<file path="config.mk">
export PLATFORM = asap7
export DESIGN_NAME = gray_code_counter
export DESIGN_NICKNAME = d
export VERILOG_FILES = /design/src/rtl/gray_code_counter.sv
export SDC_FILE = /design/constraint.sdc
export NUM_CORES = 1
export LEC_CHECK = 0
export ABC_AREA = 1
export BUFFER_PORTS_ARGS = -buffer_cell BUFx2_ASAP7_75t_R
export CORE_AREA = 2 2 6.1 6.3
export CORNER = BC
export DETAILED_ROUTE_END_ITERATION = 7
export DIE_AREA = 0 0 8.1 8.3
export PLACE_DENSITY_LB_ADDON = 0.3
export SETUP_SLACK_MARGIN = 15.0
export SYNTH_ARGS = -nofsm -noshare
export SYNTH_HDL_FRONTEND = slang
export SYNTH_SLANG_ARGS = --single-unit
</file>
<file path="constraint.sdc">
# times in ps, capacitances in fF
create_clock -name clk -period 160 [get_ports clk]
set_clock_uncertainty 15 [all_clocks]
set_input_delay 8 -clock clk [delete_from_list [all_inputs] [get_ports clk]]
set_output_delay 8 -clock clk [all_outputs]
set_load 10 [all_outputs]
</file>
<file path="src/rtl/gray_code_counter.sv">
// Gray-code counter with a binary shadow: up/down stepping, synchronous clear/load,
// wrap or saturate at the ends, registered Gray output that changes one bit per step.
module gray_code_counter #(
    parameter int DATA_WIDTH  = 3,
    parameter int WRAP        = 1,
    parameter int RESET_VALUE = 0
) (
    input  logic                  clk,
    input  logic                  rst,
    input  logic                  en,
    input  logic                  up_dn,
    input  logic                  clr,
    input  logic                  load,
    input  logic [DATA_WIDTH-1:0] load_bin,
    output logic [DATA_WIDTH-1:0] gray,
    output logic [DATA_WIDTH-1:0] bin,
    output logic                  wrap,
    output logic                  sat,
    output logic                  at_max,
    output logic                  at_min
);

    localparam logic [DATA_WIDTH-1:0] MAX_BIN   = '1;
    localparam logic [DATA_WIDTH-1:0] RESET_BIN = DATA_WIDTH'(RESET_VALUE);
    localparam logic [DATA_WIDTH-1:0] RESET_GRAY = RESET_BIN ^ (RESET_BIN >> 1);

    logic [DATA_WIDTH-1:0] bin_q, bin_d;
    logic [DATA_WIDTH-1:0] gray_q, gray_d;
    logic                  wrap_q, wrap_d;
    logic                  sat_q, sat_d;

    always_comb begin
        bin_d  = bin_q;
        wrap_d = 1'b0;
        sat_d  = 1'b0;
        if (clr) begin
            bin_d = '0;
        end else if (load) begin
            bin_d = load_bin;
        end else if (en) begin
            if (up_dn) begin
                if (bin_q != MAX_BIN) begin
                    bin_d = bin_q + 1'b1;
                end else if (WRAP != 0) begin
                    bin_d  = '0;
                    wrap_d = 1'b1;
                end else begin
                    sat_d = 1'b1;
                end
            end else begin
                if (bin_q != '0) begin
                    bin_d = bin_q - 1'b1;
                end else if (WRAP != 0) begin
                    bin_d  = MAX_BIN;
                    wrap_d = 1'b1;
                end else begin
                    sat_d = 1'b1;
                end
            end
        end
        // Gray comes from the next binary value so both registers update together.
        gray_d = bin_d ^ (bin_d >> 1);
    end

    always_ff @(posedge clk or posedge rst) begin
        if (rst) begin
            bin_q  <= RESET_BIN;
            gray_q <= RESET_GRAY;
            wrap_q <= 1'b0;
            sat_q  <= 1'b0;
        end else begin
            bin_q  <= bin_d;
            gray_q <= gray_d;
            wrap_q <= wrap_d;
            sat_q  <= sat_d;
        end
    end

    assign gray   = gray_q;
    assign bin    = bin_q;
    assign wrap   = wrap_q;
    assign sat    = sat_q;
    assign at_max = (bin_q == MAX_BIN);
    assign at_min = (bin_q == '0);

endmodule

</file>
; Yosys cells after proc, flatten, opt, wreduce, memory -nomap -nowiden
; Cells that the tools add are included.
; Widths: inputs -> output; s select.
[word_totals]
regBits = 7
input_bits = 9
out_inout_bits = 10
wordCells = 22
[classes]
add_sub_neg = 2
eq_ne = 2
muxes = 12
n_bitwise = 1
n_reduce_logical = 2
[op_table]
columns = operator, count
row1 = $mux 3, 6
row2 = $mux 1, 6
row3 = $add 3x1->3 const B, 1
row4 = $eq 3x3->1 const B, 1
row5 = $logic_not 3->1, 1
row6 = $ne 3x3->1 const B, 1
row7 = $reduce_bool 3->1, 1
row8 = $sub 3x1->3 const B, 1
row9 = $xor 3x2->3, 1

; Logic depth before layout (Yosys ltp)
; Gate-level depths: netlist of the first run.
[logic_depth]
ltp_word = 7
depth_mapped = 7

; Worst setup path before layout of the first run
; No wires, ideal clock.
[synth_path]
path_kind = register to register
from = register bin_q[2] (netlist: bin[2])
to = register wrap_q (netlist: wrap)
arrival_ps = 181.4
path_slack_ps = -41.7
stages_incl_launch_ff = 5
path_buffers = 0
period_less_slack_ps = 201.7
cell_sequence = DFFASRHQNx1 -> INVx1 -> NOR2x1 -> OA21x2 -> OA21x2
[synth_between]
elab_chain_cells = 6
elab_cells_between_ends = 8
[synth_rtl]
columns = element, line
row1 = from (decl), 27  ; logic [DATA_WIDTH-1:0] bin_q, bin_d;
row2 = from (signal assigned), 72  ; bin_q <= bin_d;
row3 = $ne 3x3->1 or $reduce_bool 3->1 (tied branches), "42, 51"
row4 = $mux 1 (on tied branches), "42, 51"
row5 = $mux 1 *, 41  ; if (up_dn) begin
row6 = $mux 1 *, 40  ; end else if (en) begin
row7 = $mux 1 *, 38  ; end else if (load) begin
row8 = $mux 1 *, 36  ; if (clr) begin
row9 = via wrap_d, 29  ; logic wrap_q, wrap_d;
row10 = to (signal assigned), 74  ; wrap_q <= wrap_d;
row11 = to (decl), 29
; Mark *: on every way through the listed nets, which the timed path passes. The rest lies on a longest branch.

; Final worst setup path of the first run
[layout_path]
from = register bin_q[0] (netlist: bin[0])
to = register gray_q[0] (netlist: gray[0])
[layout_between]
elab_chain_cells = 7
elab_cells_between_ends = 11
[layout_rtl]
columns = element, line
row1 = "$sub 3x1->3, or another cell as far along", 52  ; bin_d = bin_q - 1'b1;
row2 = $mux 3 (on tied branches), "51, 42"
row3 = $mux 3 *, 41
row4 = $mux 3 *, 40
row5 = $mux 3 *, 38
row6 = $mux 3 *, 36
row7 = via bin_d[1], 27
row8 = $xor 3x2->3 *, 62  ; gray_d = bin_d ^ (bin_d >> 1);
row9 = via gray_d[0], 28  ; logic [DATA_WIDTH-1:0] gray_q, gray_d;
row10 = to (signal assigned), 73  ; gray_q <= gray_d;
row11 = to (decl), 28
; Marked as above.

==> qor.csv, run 1 <==
stage,metric,value,unit
run_status,outcome,"complete, but fails checks",
run_status,violated checks,setup timing,
yosys,prevailing post-synth register cell,DFFASRHQNx1,
cts,CTS tree,done,
critical_path,reg-to-reg startpoint,bin[0],
pwr,sequential power share,25.9,%
yosys,post-synthesis compound-gate area fraction,20.4,%
grt,GR Overflow Total,0,
pwr,Leak,5.27,nW
critical_path,worst setup path category,reg -> reg,
worst_hold_path,Hold WC Path Type,in -> reg,
cts,Clock Root Buffer,BUFx2,
critical_path,reg2reg path depth,5,
yosys,Simple-Gate Fraction of Synth Area,12.9,%
cts,Clock Tree Buf Depth,2,
grt,first-pass GRT wire length,223,µm
sta,period utilization,104,%
cts,Clock H-tree levels,1,
pwr,internal power,0.117,mW
critical_path,slowest CP cell,DFFASRHQNx1,
grt,largest net degree at the start of global routing,7,
critical_path,startpoint types,flop,
pwr,net switching power,0.0864,mW
cts,Clock Latency Late Sink,26,ps
layout,Area Growth Syn to Fin,68.1,%
critical_path,crit-path leading delay family,XOR/XNOR gates,
routing,post-route ant nets,0,
critical_path,critical path endpoint,gray[0],
critical_path,WP buf/inv,0,
critical_path,CP Max Fanout,3,
floorplan,CORE AREA,16.2,µm²
pwr,Clock Power Share,22.1,%
floorplan,Die Ht,8.30,µm
cts,Num CTS Buffers,3,
yosys,xor/xnor share of the synthesized area,14.4,%
critical_path,CP max stage delay,50,ps
sta,Fmax,6.03,GHz
sta,post-layout min period,166,ps
placed_design,Port-buffer cells,17,
yosys,Yosys cell types,16,
sta,final hold viol count,0,
yosys,sequential area share after synthesis,38.0,%
grt,number of global-route vias before repair,520,
critical_path,worst reg2reg path endpoint,gray[0],
routing,DR vias,493,
yosys,Syn Inst Count,46,
routing,WL/cell,1.15,µm
yosys,top-area cell type share of the netlist area,38.0,%
critical_path,Crit path top cell by count,XOR2x1,
yosys,Syn Area/Cell,0.130,µm²
critical_path,crit-path cells,XOR2x1 -> NAND2x1 -> XOR2x1 -> AOI21x1 -> XOR2x1,
yosys,Post-synth ARST share,100,%
pwr,sw frac,42.5,%
sta,Final Slew Violations,0,
sta,post-route worst setup slack,-5.95,ps
yosys,yosys warns,1,
layout,Nets,97,
pwr,Peak VDD IR,3.97,mV
routing,Iteration-0 DRC Markers,9,
floorplan,Total Die Area,67.2,µm²
yosys,top post-synthesis cells by area,"DFFASRHQNx1 (38%), XOR2x1 (12%), INVx1 (8.0%)",
routing,vias per cell,4.25,
critical_path,CP Capture Type,flop,
placed_design,DP Wirelength,111,µm
routing,DRC Markers,0,
sta,Final setup viols,4,
pwr,power per cell area,20200,nW/µm²
yosys,main combinational cell family by area after synthesis,compound AO/OA/AOI/OAI gates,
layout,n_diodes,0,
routing,first drt pass iteration count,2,
yosys,Post-synth top cells,"INVx1 (11), DFFASRHQNx1 (6), AOI21x1 (4), OA21x2 (4), XOR2x1 (4)",
layout,layout cell share with drive strength beyond 1,54.7,%
floorplan,I/O pin total,19,
floorplan,Initial Util,37.0,%
yosys,most frequent cell after synthesis,INVx1,
cts,Sink Count,6,
pwr,overall power,0.203,mW
critical_path,worst path required time,158,ps
yosys,Yosys top cell by area,DFFASRHQNx1,
layout,Finished Core Util,62.3,%
routing,final WL,133,µm
critical_path,worst reg2reg setup slack,-6,ps
critical_path,Crit. Startpoint,bin[0],
critical_path,critical path data arrival time,164,ps
sta,slew margin rel.,89.0,%
critical_path,WP depth,5,
yosys,synthesized cell area,5.99,µm²
cts,"Reg clk slew, reported paths",9,ps
run,Max-Cap Viols,0,
sta,Worst Tran Pin Value,35.1,ps
yosys,adder-cell share of the synthesized area,0,%
grt,GRT Total Usage,2.66,%
floorplan,Die X,8.10,µm
floorplan,row count,15,
yosys,"FF+latch count, synth",6,
placed_design,routability cong.,0.472,
sta,RSZ-0062 raised after global routing,true,
pwr,Logic pwr share,52.1,%
-- worst reg2reg max path: stages, from the launching register on --
cell and delay [ps]:
DFFASRHQNx1 50, XOR2x1 20, NAND2x1 10, XOR2x1 19, AOI21x1 19, XOR2x1 19
-- per-layer routing --
layer	share of wire [%]	routed length, µm	global-route usage, %	vias to the layer above
M7	0	0	0	-
M6	0	0	0	0
M5	11	14	2.43	0
M4	8.3	11	0.840	14
M3	51	68	5.66	27
M2	29	39	4.16	251
M1	-	-	-	201
-- placed cells by master, fill, tap and decap left out, types with 2 or more instances in the layout --
cell type / n
NAND2x1: 3
BUFx3: 6
OA21x2: 4
AOI21x1: 4
INVx2: 2
BUFx2: 27
INVx1: 9
TIEHIx1: 6
XOR2x1: 4
DFFASRHQNx1: 6
BUFx6f: 4
OAI21x1: 3
-- area by class of cell --
type / instances / area (µm²)
tie: 7 / 0.306
multi-input combinational: 24 / 2.92
fill: 106 / 6.11
timing repair buffer: 35 / 2.97
sequential: 6 / 2.27
clock buffer: 3 / 0.219
inverter: 11 / 0.510
tap: 30 / 0.875
-- logic make-up after synthesis --
family | after synthesis
buffers and inverters | 14
and+or+nand+nor | 8
AOI/OAI and AO/OA | 11
xor gates and xnor gates | 5
DFF | 6
other | 2
-- through the flow --
step           instances  setup slack (ps)  hold slack (ps)  cell area [µm²]  TNS (ps)
2_1_floorplan         51             -8.38            -9.38             6.30     -19.8
3_3_place_gp          98             -7.02             1.71             8.44     -13.7
3_5_place_dp          98             -6.58             1.65             8.44     -12.6
4_1_cts              114             -6.61            0.594             9.87     -20.4
5_1_grt              116             -11.2             1.95             10.1     -42.0
6_report             116             -5.95             1.03             10.1     -19.7
-- worst min-delay path by stage --
| stage | from | endpoint | slack (ps) | cells after the start |
|---|---|---|---|---|
| after CTS | load | bin[1] | 0.6 | 3 |
| after global routing | rst | wrap | 2 | 5 |
| after floorplan | rst | bin[0] | -9 | 1 |
| final | load | bin[1] | 1 | 3 |
| after global placement | rst | wrap | 2 | 2 |
| after detailed placement | rst | wrap | 2 | 2 |
-- flip-flops by register name (all words and copies together), names as in the netlist --
register,cells
bin,3
wrap,1
gray,2
-- power by group through the flow --
stage,sequential (mW),combinational [mW],clock [mW]
floorplan,0.0533,0.0709,0
global placement,0.0536,0.0909,0
detailed placement,0.0536,0.0912,0
CTS,0.0528,0.103,0.0453
global route,0.0529,0.109,0.0484
finish,0.0526,0.106,0.0448
-- what timing repair did --
| action | 4_1_cts | 5_1_grt |
|---|---|---|
| setup endpoints to repair | 11 | 11 |
| hold endpoints to repair | 12 | 0 |
| hold buffers | 13 | 0 |
| pin swaps | 6 | 2 |
| setup buffers | 0 | 2 |
| resized for setup | 12 | 1 |
(Power assumes the default switching activity.)
==> inputs of run 2 (changes only) <==
Settings changed: ABC_AREA 1 to default, CORE_AREA 2 2 6.1 6.3 to default, CORE_ASPECT_RATIO from default to 0.8, CORE_MARGIN from default to 2, CORE_UTILIZATION from default to 25, DIE_AREA 0 0 8.1 8.3 to default.
==> qor.csv, run 2 <==
stage,metric,value,unit
run_status,outcome,"complete, but fails checks",
run_status,violated checks,setup timing,
yosys,top-area cell type share of the netlist area,35.0,%
placed_design,dpl cells,109,
yosys,yosys warns,1,
layout,most frequent cells in the layout,"BUFx2 (24), INVx1 (9), DFFASRHQNx1 (6), TIEHIx1 (6), BUFx6f (5)",
floorplan,Die X,9.70,µm
critical_path,slowest CP cell,DFFASRHQNx1,
routing,M2 WL,65,µm
critical_path,CP Capture Type,flop,
floorplan,Die Ht,8.56,µm
pwr,sw frac,40.2,%
floorplan,Total Die Area,83.1,µm²
critical_path,worst setup path category,reg -> reg,
sta,Hold Worst Slack,2.49,ps
critical_path,CP max stage delay,41,ps
grt,largest net degree at the start of global routing,9,
pwr,overall power,0.207,mW
layout,Largest register FFs,3,
placed_design,DP Wirelength,131,µm
yosys,"FF+latch count, synth",6,
sta,Worst Tran Pin Value,39.8,ps
run,Max-Cap Viols,0,
placed_design,pre-CTS worst setup slack,-18.9,ps
layout,final non-filler cell total,125,
sta,Fmax,5.61,GHz
grt,first-pass GRT wire length,265,µm
placed_design,Port-buffer cells,17,
sta,post-route worst setup slack,-18.1,ps
sta,slew margin rel.,87.6,%
routing,M3 WL,70,µm
sta,post-layout min period,178,ps
pwr,sequential power share,24.2,%
routing,Iteration-0 DRC Markers,3,
layout,Finished Core Util,46.0,%
pwr,Leak,6.56,nW
sta,Fin Setup TNS,-82.5,ps
routing,WL/cell,1.31,µm
grt,GR Overflow Total,0,
pwr,Logic pwr share,54.4,%
yosys,Post-synth top cells,"INVx1 (10), DFFASRHQNx1 (6)",
layout,layout cell share with drive strength beyond 1,59.1,%
pwr,power per cell area,18600,nW/µm²
layout,Nets,104,
cts,Clock H-tree levels,1,
worst_hold_path,Hold WC Path Type,in -> reg,
layout,post-route cell area,11.2,µm²
cts,Clock Latency Late Sink,26,ps
yosys,Post-synth ARST share,100,%
yosys,top post-synthesis cells by area,"DFFASRHQNx1 (35%), XNOR2x2 (7.4%), INVx1 (6.7%)",
routing,first drt pass iteration count,2,
layout,"commonest non-fill, non-tap cell in the layout",BUFx2,
critical_path,reg-to-reg startpoint,bin[0],
routing,post-route ant nets,0,
layout,n_diodes,0,
cts,"Reg clk slew, reported paths",9,ps
yosys,Yosys top cell by area,DFFASRHQNx1,
pwr,net switching power,0.0834,mW
cts,Sink Count,6,
grt,number of global-route vias before repair,569,
critical_path,critical path data arrival time,176,ps
floorplan,row count,16,
yosys,most frequent cell after synthesis,INVx1,
pwr,internal power,0.124,mW
yosys,Syn Inst Count,54,
placed_design,routability cong.,0.467,
worst_hold_path,hold path cells,4,
routing,DRC Markers,0,
critical_path,worst path required time,158,ps
critical_path,worst reg2reg setup slack,-18,ps
routing,vias per cell,4.60,
cts,Num CTS Buffers,3,
cts,Clock Tree Buf Depth,2,
yosys,sequential area share after synthesis,35.0,%
floorplan,I/O pin total,19,
layout,Area Growth Syn to Fin,71.5,%
cts,CTS tree,done,
worst_hold_path,Hold Path Origin,load,
sta,final hold viol count,0,
floorplan,CORE AREA,24.3,µm²
worst_hold_path,Worst Hold End,bin[1],
cts,Clock Root Buffer,BUFx2,
yosys,synthesized cell area,6.50,µm²
yosys,prevailing post-synth register cell,DFFASRHQNx1,
routing,final WL,164,µm
critical_path,worst reg2reg path endpoint,bin[2],
critical_path,reg2reg path depth,6,
sta,RSZ-0062 raised after global routing,true,
critical_path,CP Max Fanout,4,
floorplan,Initial Util,26.8,%
routing,wire length on M4,10,µm
critical_path,crit-path cells,BUFx6f -> INVx3 -> AND4x1 -> OR2x2 -> XNOR2x2 -> OA211x2,
yosys,Syn Area/Cell,0.120,µm²
grt,GRT Total Usage,2.45,%
placed_design,"Cell Area, Placed",9.11,µm²
sta,Final setup viols,7,
sta,Final Slew Violations,0,
critical_path,startpoint types,flop,
pwr,Clock Power Share,21.4,%
pwr,Peak VDD IR,6.25,mV
sta,period utilization,111,%
yosys,Yosys cell types,24,
routing,DR vias,575,
## run 2: timing repair
action                                 CTS  global route
setup buffers                            2             1
setup endpoints to repair                9            12
endpoints found under the hold margin   10             0
hold buffers                            10             0
pin swaps                                5             8
gates resized for setup                 16             5
cloned                                   0             0
## run 2: per-layer routing
| metal | vias up | part of all wire, % | GRT usage (%) |
|---|---|---|---|
| M1 | 240 | - | - |
| M2 | 300 | 40 | 4.82 |
| M3 | 24 | 43 | 4.51 |
| M4 | 11 | 6.1 | 0.992 |
| M5 | 0 | 11 | 1.73 |
| M6 | 0 | 0 | 0 |
| M7 | - | 0 | 0 |
## run 2: power groups by stage
stage	clock network (mW)	registers [mW]	logic, mW
global route	0.0469	0.0505	0.116
CTS	0.0448	0.0502	0.110
finish	0.0443	0.0502	0.113
detailed placement	0	0.0509	0.0932
global placement	0	0.0509	0.0929
floorplan	0	0.0521	0.0700
## run 2: critical path, delay by kind of cell (launching register included)
family	cells	cell delay, ps
simple gates	2	45
flops	1	41
buf+inv	2	23
xor+xnor	1	21
compound gates	1	18
## run 2: how the worst max path moves through the flow
stage,cells after the start,endpoint,start
2_1_floorplan,5,bin[2],bin[0]
3_3_place_gp,6,gray[1],bin[0]
3_5_place_dp,6,gray[1],bin[0]
4_1_cts,6,gray[1],bin[0]
5_1_grt,6,bin[2],bin[0]
6_report,6,bin[2],bin[0]
## run 2: cells by family after synthesis
| family | share of synthesized area (%) |
|---|---|
| AND/OR/NAND/NOR | 26.2 |
| buffers and inverters | 12.1 |
| AO/OA/AOI/OAI | 15.2 |
| flip-flops | 35.0 |
| XOR/XNOR | 10.1 |
| other | 1.35 |
## run 2: layout make-up
class / instances / area (µm²)
Clock buffer: 3 / 0.219
Fill cell: 130 / 13.1
Inverter: 12 / 0.583
Multi-Input combinational cell: 31 / 3.47
Sequential cell: 6 / 2.27
Tap cell: 32 / 0.933
Tie cell: 7 / 0.306
Timing Repair Buffer: 34 / 3.37
==> inputs of run 3 (changes only) <==
Settings changed: GPL_ROUTABILITY_DRIVEN from default to 0.
Clock period 160 ps to 220 ps, I/O delays scaled along.
==> qor.csv, run 3 (same netlist as run 2, synthesis figures left out) <==
stage,metric,value,unit
run_status,outcome,"finished, final reports clean",
floorplan,Initial Util,26.8,%
placed_design,DP Wirelength,123,µm
sta,post-route worst setup slack,33.8,ps
sta,Final setup viols,0,
pwr,overall power,0.135,mW
grt,number of global-route vias before repair,508,
pwr,Leak,4.77,nW
layout,"commonest non-fill, non-tap cell in the layout",BUFx2,
routing,M3 WL,70,µm
sta,Fmax,5.37,GHz
grt,GRT Total Usage,2.30,%
cts,Clock Root Buffer,BUFx2,
floorplan,Die X,9.70,µm
cts,Sink Count,6,
critical_path,CP Capture Type,flop,
cts,CTS resizes,0,
floorplan,Die Ht,8.56,µm
floorplan,Total Die Area,83.1,µm²
layout,final non-filler cell total,116,
routing,M2 WL,60,µm
critical_path,slowest CP cell,DFFASRHQNx1,
critical_path,Crit. Startpoint,bin[0],
routing,final WL,151,µm
cts,"Reg clk slew, reported paths",9,ps
sta,Final Slew Violations,0,
placed_design,Port-buffer cells,17,
routing,DR vias,545,
routing,first drt pass iteration count,2,
critical_path,reg-to-reg startpoint,bin[0],
routing,wire length on M4,9,µm
routing,vias per cell,4.70,
cts,Num CTS Buffers,3,
critical_path,worst setup path category,reg -> reg,
critical_path,CP max stage delay,57,ps
sta,Worst Tran Pin Value,47.7,ps
placed_design,pre-CTS worst setup slack,36.0,ps
pwr,Peak VDD IR,5.18,mV
layout,Area Growth Syn to Fin,46.0,%
floorplan,I/O pin total,19,
sta,period utilization,84.6,%
cts,Clock Latency Late Sink,26,ps
floorplan,row count,16,
sta,post-layout min period,186,ps
layout,layout cell share with drive strength beyond 1,54.8,%
run,Max-Cap Viols,0,
critical_path,startpoint types,flop,
critical_path,crit-path cells,XOR2x1 -> AND3x2 -> OR3x1 -> AO221x1 -> OA211x2,
cts,Clock Tree Buf Depth,2,
pwr,power per cell area,14200,nW/µm²
routing,WL/cell,1.30,µm
cts,Clock H-tree levels,1,
sta,slew margin rel.,85.1,%
worst_hold_path,Hold WC Path Type,in -> async,
routing,post-route ant nets,0,
grt,first-pass GRT wire length,238,µm
layout,most frequent cells in the layout,"BUFx2 (28), INVx1 (9), DFFASRHQNx1 (6), TIEHIx1 (6)",
critical_path,critical path data arrival time,193,ps
layout,Largest register FFs,3,
routing,Iteration-0 DRC Markers,1,
critical_path,CP Max Fanout,5,
layout,fill count,129,
critical_path,worst path required time,226,ps
cts,CTS tree,done,
grt,GR Overflow Total,0,
sta,RSZ-0062 raised after global routing,false,
layout,n_diodes,0,
placed_design,dpl cells,105,
floorplan,CORE AREA,24.3,µm²
layout,Nets,95,
sta,final hold viol count,0,
sta,Fin Setup TNS,0,ps
routing,DRC Markers,0,
grt,largest net degree at the start of global routing,9,
-- run 3: cell types whose count changed in the layout (fill, tap and decap cells not counted), sizes merged --
cell and delta:
BUF -9
-- run 3: worst max-delay path, delay by kind of cell, from the launching register on --
family	cells	cell delay [ps]
AOI/OAI and AO/OA	2	44
xor gates and xnor gates	1	25
DFF	1	57
and+or+nand+nor	2	38
-- run 3: final cells by class --
class	instances	area, µm²	share of cell area [%]
tie	7	0.306	3.23
timing repair buffer	25	1.82	19.2
tap	32	0.933	9.83
multi-input combinational	31	3.37	35.5
inverter	12	0.569	5.99
sequential	6	2.27	24.0
clock buffer	3	0.219	2.30
-- run 3: where the power goes --
| part | leakage, nW | total [mW] | internal (mW) | switching (mW) |
|---|---|---|---|---|
| logic | 3.98 | 0.0651 | 0.0258 | 0.0393 |
| clock network | 0.130 | 0.0321 | 0.0181 | 0.0140 |
| registers | 0.657 | 0.0377 | 0.0340 | 0.00372 |
-- run 3: repair_timing --
item,CTS,global route
endpoints found under the hold margin,10,0
hold buffers,8,0
setup buffers,0,0
-- run 3: final timing paths --
| path | end | slack (ps) | depth (start not counted) |
|---|---|---|---|
| max | gray[1] | 34 | 5 |
| min | gray[0] | 6 | 5 |
| max reg2reg | gray[1] | 34 | 5 |
| min reg2reg | gray[1] | 75 | 2 |
| max in group asynchronous | bin[0] | 172 | 5 |
| min in group clk | bin[2] | 8 | 3 |
-- run 3: stage by stage --
stage          utilization, %  hold slack (ps)  area, µm²
6_report                 39.1             5.65       9.49
5_1_grt                  39.1             5.05       9.49
4_1_cts                  39.1             4.92       9.49
3_5_place_dp             35.8             4.69       8.69
3_3_place_gp             35.8             4.81       8.69
2_1_floorplan               -            -6.38       6.75
-- run 3: metal layers --
metal  vias to the layer above  part of all wire, %  global-route usage [%]
M4                          13                  6.0                   0.992
M2                         280                   40                    4.45
M7                           -                    0                       0
M6                           0                    0                       0
M1                         222                    -                       -
M5                           0                  6.6                    1.73
M3                          30                   46                    4.15
